## config.mk

```make
export PLATFORM = asap7
export DESIGN_NAME = dmem_access_ctrl
export DESIGN_NICKNAME = d
export VERILOG_FILES = /design/src/rtl/dmem_access_ctrl.sv
export SDC_FILE = /design/constraint.sdc
export NUM_CORES = 1
export LEC_CHECK = 0
export BUFFER_PORTS_ARGS = -buffer_cell BUFx2_ASAP7_75t_R
export CAP_MARGIN = 20
export CORE_UTILIZATION = 30
export CORNER = BC
export CTS_BUF_LIST = BUFx4_ASAP7_75t_R
export DETAILED_ROUTE_END_ITERATION = 8
export GPL_ROUTABILITY_DRIVEN = 1
export SETUP_SLACK_MARGIN = 40.0
export SYNTH_ARGS = -nofsm -noshare
export SYNTH_HDL_FRONTEND = slang
export SYNTH_SLANG_ARGS = --single-unit
export TNS_END_PERCENT = 1
```

## constraint.sdc

```tcl
# times in ps, capacitances in fF
create_clock -name clk -period 210 [get_ports clk]
set_input_delay 10.5 -clock clk [delete_from_list [all_inputs] [get_ports clk]]
set_output_delay 10.5 -clock clk [all_outputs]
set_load 0.5 [all_outputs]
```

## src/rtl/dmem_access_ctrl.sv

```systemverilog
// rtl/dmem_access_ctrl.sv - load/store sequencer between the control unit and a byte-wide data RAM
`timescale 1ns/1ps
module dmem_access_ctrl #(
    parameter int ADDR_W = 16,
    parameter int RD_LAT = 2
) (
    input  logic              clk,
    input  logic              reset_n,
    input  logic              rd_req,
    input  logic              wr_req,
    input  logic [ADDR_W-1:0] addr,
    input  logic [15:0]       wr_data,
    output logic [ADDR_W-1:0] ram_addr,
    output logic              ram_re,
    output logic              ram_we,
    output logic [7:0]        ram_wdata,
    input  logic [7:0]        ram_rdata,
    output logic [15:0]       Mem_Data_Bus,
    output logic              dmem_read,
    output logic              busy,
    output logic              done
);

    typedef enum logic [1:0] {
        IDLE     = 2'd0,
        RD_WAIT  = 2'd1,
        RD_VALID = 2'd2,
        WR       = 2'd3
    } state_t;

    localparam logic [2:0] LAT_INIT = 3'(RD_LAT);

    state_t            state, state_n;
    logic [ADDR_W-1:0] addr_q, addr_n;
    logic [7:0]        wdata_q, wdata_n;
    logic [7:0]        rdata_q, rdata_n;
    logic [2:0]        cnt_q, cnt_n;

    // Only the low byte of the MDR is ever stored.
    logic unused_wr_hi;
    assign unused_wr_hi = ^wr_data[15:8];

    always_ff @(posedge clk or negedge reset_n) begin
        if (!reset_n) begin
            state   <= IDLE;
            addr_q  <= '0;
            wdata_q <= '0;
            rdata_q <= '0;
            cnt_q   <= '0;
        end else begin
            state   <= state_n;
            addr_q  <= addr_n;
            wdata_q <= wdata_n;
            rdata_q <= rdata_n;
            cnt_q   <= cnt_n;
        end
    end

    always_comb begin
        state_n   = state;
        addr_n    = addr_q;
        wdata_n   = wdata_q;
        rdata_n   = rdata_q;
        cnt_n     = cnt_q;
        ram_re    = 1'b0;
        ram_we    = 1'b0;
        dmem_read = 1'b0;
        done      = 1'b0;
        case (state)
            IDLE: begin
                // A read wins when both requests arrive together; the write is dropped.
                if (rd_req) begin
                    addr_n  = addr;
                    cnt_n   = LAT_INIT;
                    state_n = RD_WAIT;
                end else if (wr_req) begin
                    addr_n  = addr;
                    wdata_n = wr_data[7:0];
                    state_n = WR;
                end
            end
            RD_WAIT: begin
                ram_re = 1'b1;
                cnt_n  = cnt_q - 3'd1;
                if (cnt_q == 3'd1) begin
                    rdata_n = ram_rdata;
                    state_n = RD_VALID;
                end
            end
            RD_VALID: begin
                dmem_read = 1'b1;
                done      = 1'b1;
                state_n   = IDLE;
            end
            WR: begin
                ram_we  = 1'b1;
                done    = 1'b1;
                state_n = IDLE;
            end
            default: state_n = IDLE;
        endcase
    end

    assign ram_addr     = addr_q;
    assign ram_wdata    = wdata_q;
    assign Mem_Data_Bus = {8'h00, rdata_q};
    assign busy         = (state != IDLE);

endmodule

```

; Word level (Yosys, flattened, before mapping)
; Index checks and enable logic that the tools add are counted.
[word_totals]
output_inout_bits = 45
in_bits = 44
register_bits = 37
wordCells = 36
[op_classes]
bitwise_logic = 1
n_addsub = 1
eq_ne = 7
muxes = 12
n_reduce_logical = 10
[ops]
columns = operator, n
row1 = 16-bit two-way mux, 2
row2 = 2-bit AND reduction, 4
row3 = 2-bit two-way mux, 3
row4 = 2-bit one-hot mux with 3 select lines, 1
row5 = 3-bit one-hot mux with 2 select lines, 1
row6 = 2-bit nonzero test, 3
row7 = "2-bit == test, second input constant", 2
row8 = 1-bit two-way mux, 4
row9 = "2-bit inequality test, second input constant", 2
row10 = "3-bit by 1-bit == test with 1-bit output, second input constant", 1
row11 = 3-bit two-way mux, 1
row12 = "3-bit inequality test, second input constant", 1
row13 = 3-bit AND reduction, 1
row14 = "3-bit by 1-bit subtractor with 3-bit output, second input constant", 1
row15 = "2-bit by 1-bit == test with 1-bit output, second input constant", 1
row16 = 2-bit zero test, 1
row17 = 2-bit OR reduction, 1
row18 = 1-bit NOT, 1

; Depth between registers and ports, before layout
[depth]
depth_word = 3
ltp_mapped = 7
ltp_nobuf = 4

; Worst setup path before layout
; OpenSTA, ideal clock, no wires.
[synth_timing]
path_kind = reg2reg
from = register state[1]
to = register rdata_q[6]
synth_period_minus_slack_ps = 162.2
stages_incl_launch_ff = 8
t_required_ps = 195.4
t_arrival_ps = 147.6
slack_ps = 47.8
n_path_buf = 3
setup_time_ps = 14.6
path_cell_list = DFFASRHQNx1 -> BUFx6f -> INVx5 -> OR5x1 -> BUFx6f -> BUFx12f -> NAND2x2 -> OA21x2
[synth_between]
elab_chain_len = 2
[synth_rtl]
columns = item, line_no
row1 = start: declaration, 33  ; state_t state, state_n;
row2 = start signal: assignment, 51  ; state <= state_n;
row3 = 2-bit by 1-bit == test with 1-bit output, 69  ; case (state)
row4 = 2-bit AND reduction (no source line), --
row5 = end signal: assignment, 54  ; rdata_q <= rdata_n;
row6 = end: declaration, 36  ; logic [7:0] rdata_q, rdata_n;
; Every way passes these cells.
; A chain may end at the register's enable or synchronous reset.

; Worst setup path after layout
[layout_timing]
from = register state[0]
to = register addr_q[3] (netlist: ram_addr[3])
[layout_between]
elab_chain_len = 2
[layout_rtl]
columns = item, line_no
row1 = 2-bit zero test, 69
row2 = 2-bit AND reduction (no source line), --
row3 = end signal: assignment, 52  ; addr_q <= addr_n;
row4 = end: declaration, 34  ; logic [ADDR_W-1:0] addr_q, addr_n;
; Every way passes these cells.

==> out/metrics.cfg <==
[critical_path]
path_cells = OA211x2, BUFx6f, NOR2x1, AO21x1
cp-end-kind = flop
worstPathMaxFanout = 33
arrival_ps = 195
worst_ep_required_time_ps = 239
worst-setup-path-type = flop to flop
setup.worst_path.start_class = flop
rr_worst_depth = 4
cpPeakStageDelay_ps = 57
slowest_stage = DFFASRHQNx1

[logic_synthesis]
synth.distinct_cells = 23
synth_comb_area_leader = simple AND/OR/NAND/NOR gates
ys_seq_area_share_pct = 55.3
synthSimpleGateAreaFrac_pct = 15.4
ys_warn_count = 1
synthesis.area_um2 = 25.4
synth_top_area_share_pct = 55.3
synth_area_leaders = DFFASRHQNx1 55%, AO21x1 9.7%, INVx1 6.7%
ys_ff_latch = 37
syn_area_per_cell_um2 = 0.141
yosys.area.top_type = DFFASRHQNx1
synth-xor-area-share_pct = 0
synth_compound_area_share_pct = 15.2
syn-instance-count = 180
synthAdderAreaFrac_pct = 0

[clock_tree]
cts_tree = built
htree_levels = 2
insertion_delay_ps = 41
cts.sinks = 37
path_clk_slew_ps = 16
cts_root_buf = BUFx4
cts_buffer_depth = 2
cts_buffers = 5

[final_layout]
nNetsFinal = 394
fillCellCount = 431
antenna_cells = 0
layout_common_cells = 130 x BUFx2, 38 x INVx1, 37 x DFFASRHQNx1, 37 x TIEHIx1, 28 x AO21x1
final_common_cell = BUFx2
areaGrowthSynthToFinish_pct = 51.5
drive_above_1_share_pct = 48.6

[routing]
routed_wirelength_um = 542
first_pass_iters = 2
via_count = 2072
drc = 0
drt-wirelength-per-cell_um = 1.30
ant_nets = 0
viasPerCell = 4.98
drt_iter0_markers = 31

[global_routing]
grt_pass1_wl_um = 908
use_m4_pct = 3.44
m3_usage_pct = 10.8
grt_util_all_layers_pct = 5.55
busiest_layer = M2
grt_overflow = 0
m2_usage_pct = 11.1
grt_pass1_vias = 2009
grt_max_degree = 38

[placed_design]
dp.final_hpwl_um = 368
routabilityCongestion = 0.515
numPortBuffers = 72
place_ws_ps = 30.3

[die]
die_h_um = 11.2
dieArea_um2 = 125
rows = 33
die_w_um = 11.2
core-area_um2 = 81.3
start_util_pct = 31.2
design.portCount = 89

[worst_hold_path]
min_path_type = input pin to async pin

[power_and_ir_drop]
p_seq_share_pct = 40.3
pwr-share-comb_pct = 48.5
ir_drop_uv = 5970
powerDensity_nw_per_um2 = 35500
clockPowerShare_pct = 11.2
power_switching_mw = 0.454
internal_power_mw = 0.911
p_leak_nw = 17.4
switching_share_pct = 33.2

[flow_run]
maxCapViolCount = 0

[sta]
slew_violations = 0
layout_setup_ws_ps = 43.6
grt_setup_unrepaired = false
maxSlewHeadroom_pct = 59.9
min_period_ps = 166
fmax_ghz = 6.01
final.setup.tns_ps = 0
whs_ps = -0.218
worst_pin_slew_ps = 128
fin_worst_skew_ps = 2.14
period_share_pct = 79.2
setup_violations = 0
finalHoldViolCount = 2

[status]
violations = hold timing
outcome = complete, but fails checks

## routing by layer
layer  vias up  wire length (um)
M1         826                 -
M3         131               242
M6           0                 0
M4          33                72
M5           0                25
M7           -                 0
M2        1082               202
## critical path, delay by kind of cell (launching register included)
family	cells	cell delay, ps
compound gates	2	53
flops	1	57
simple gates	1	13
buf+inv	1	22
## stage by stage
step | power, mW | hold slack, ps | util, % | cells | instance area, um^2
after floorplan | 1.01 | -6.40 | - | 223 | 27.2
final | 1.36 | -0.218 | 47.2 | 416 | 38.4
after global routing | 1.43 | 1.90 | 47.2 | 416 | 38.4
after CTS | 1.37 | 3.40 | 47.2 | 416 | 38.3
after global placement | 1.17 | 25.3 | 40.6 | 347 | 33.0
after detailed placement | 1.18 | 25.4 | 40.6 | 347 | 33.0
## path summary, 6_finish.rpt
path / from / to / slack, ps
setup / recovery: state[0]$_DFFE_PN0P_ / ram_addr[3]$_DFFE_PN0P_ / 44
min in group clk: wr_data[1] / ram_wdata[1]$_DFFE_PN0P_ / 3
hold / removal: reset_n / ram_addr[9]$_DFFE_PN0P_ / -0.2
hold reg to reg: cnt_q[2]$_DFFE_PN0P_ / cnt_q[2]$_DFFE_PN0P_ / 44
max in group asynchronous: reset_n / rdata_q[5]$_DFFE_PN0P_ / 180
setup reg to reg: state[0]$_DFFE_PN0P_ / ram_addr[3]$_DFFE_PN0P_ / 44
## power by group through the flow
stage | Combinational (mW) | Clock, mW | Sequential, mW
3_5_place_dp | 0.609 | 0 | 0.567
5_1_grt | 0.703 | 0.164 | 0.558
3_3_place_gp | 0.606 | 0 | 0.565
6_report | 0.662 | 0.153 | 0.550
2_1_floorplan | 0.465 | 0 | 0.541
4_1_cts | 0.666 | 0.158 | 0.550
## sequential cells by signal, indices dropped and copies added, names as in the netlist
signal and count:
cnt_q 3, ram_addr 16, ram_wdata 8, rdata_q 8
state 2
## layout make-up
cell class	count	area, um^2	share of cell area [%]
Inverter	40	1.82	4.74
Multi-Input combinational cell	84	7.74	20.2
Timing Repair Buffer	137	10.3	26.7
Tap cell	66	1.92	5.01
Sequential cell	37	14.0	36.5
Tie cell	45	1.97	5.12
Clock inverter	1	0.0583	0.152
Clock buffer	6	0.612	1.59
## Yosys cell counts
| library cell | n |
|---|---|
| NAND2x2 | 1 |
| OR3x1 | 2 |
| BUFx4f | 1 |
| NOR2x1 | 18 |
| BUFx6f | 2 |
| NAND2x1 | 9 |
| OA21x2 | 10 |
| TIELOx1 | 1 |
| AND2x2 | 10 |
| OR5x1 | 1 |
| AO21x1 | 28 |
| OAI21x1 | 1 |
| AND4x2 | 1 |
| DFFASRHQNx1 | 37 |
| OA211x2 | 1 |
| BUFx12f | 1 |
| AND4x1 | 1 |
| INVx1 | 39 |
| BUFx3 | 5 |
| TIEHIx1 | 1 |
| INVx5 | 1 |
| OA22x2 | 1 |
| BUFx2 | 8 |
## logic make-up after synthesis
| group | Yosys count |
|---|---|
| compound gates | 41 |
| buf+inv | 57 |
| flops | 37 |
| other cells | 2 |
| simple gates | 43 |
## what timing repair did
item,4_1_cts,5_1_grt
resized for setup,0,4
hold endpoints to repair,70,0
hold buffers,58,0
endpoints found under the setup margin,25,8
setup buffers,4,0
(Power assumes the default switching activity.)
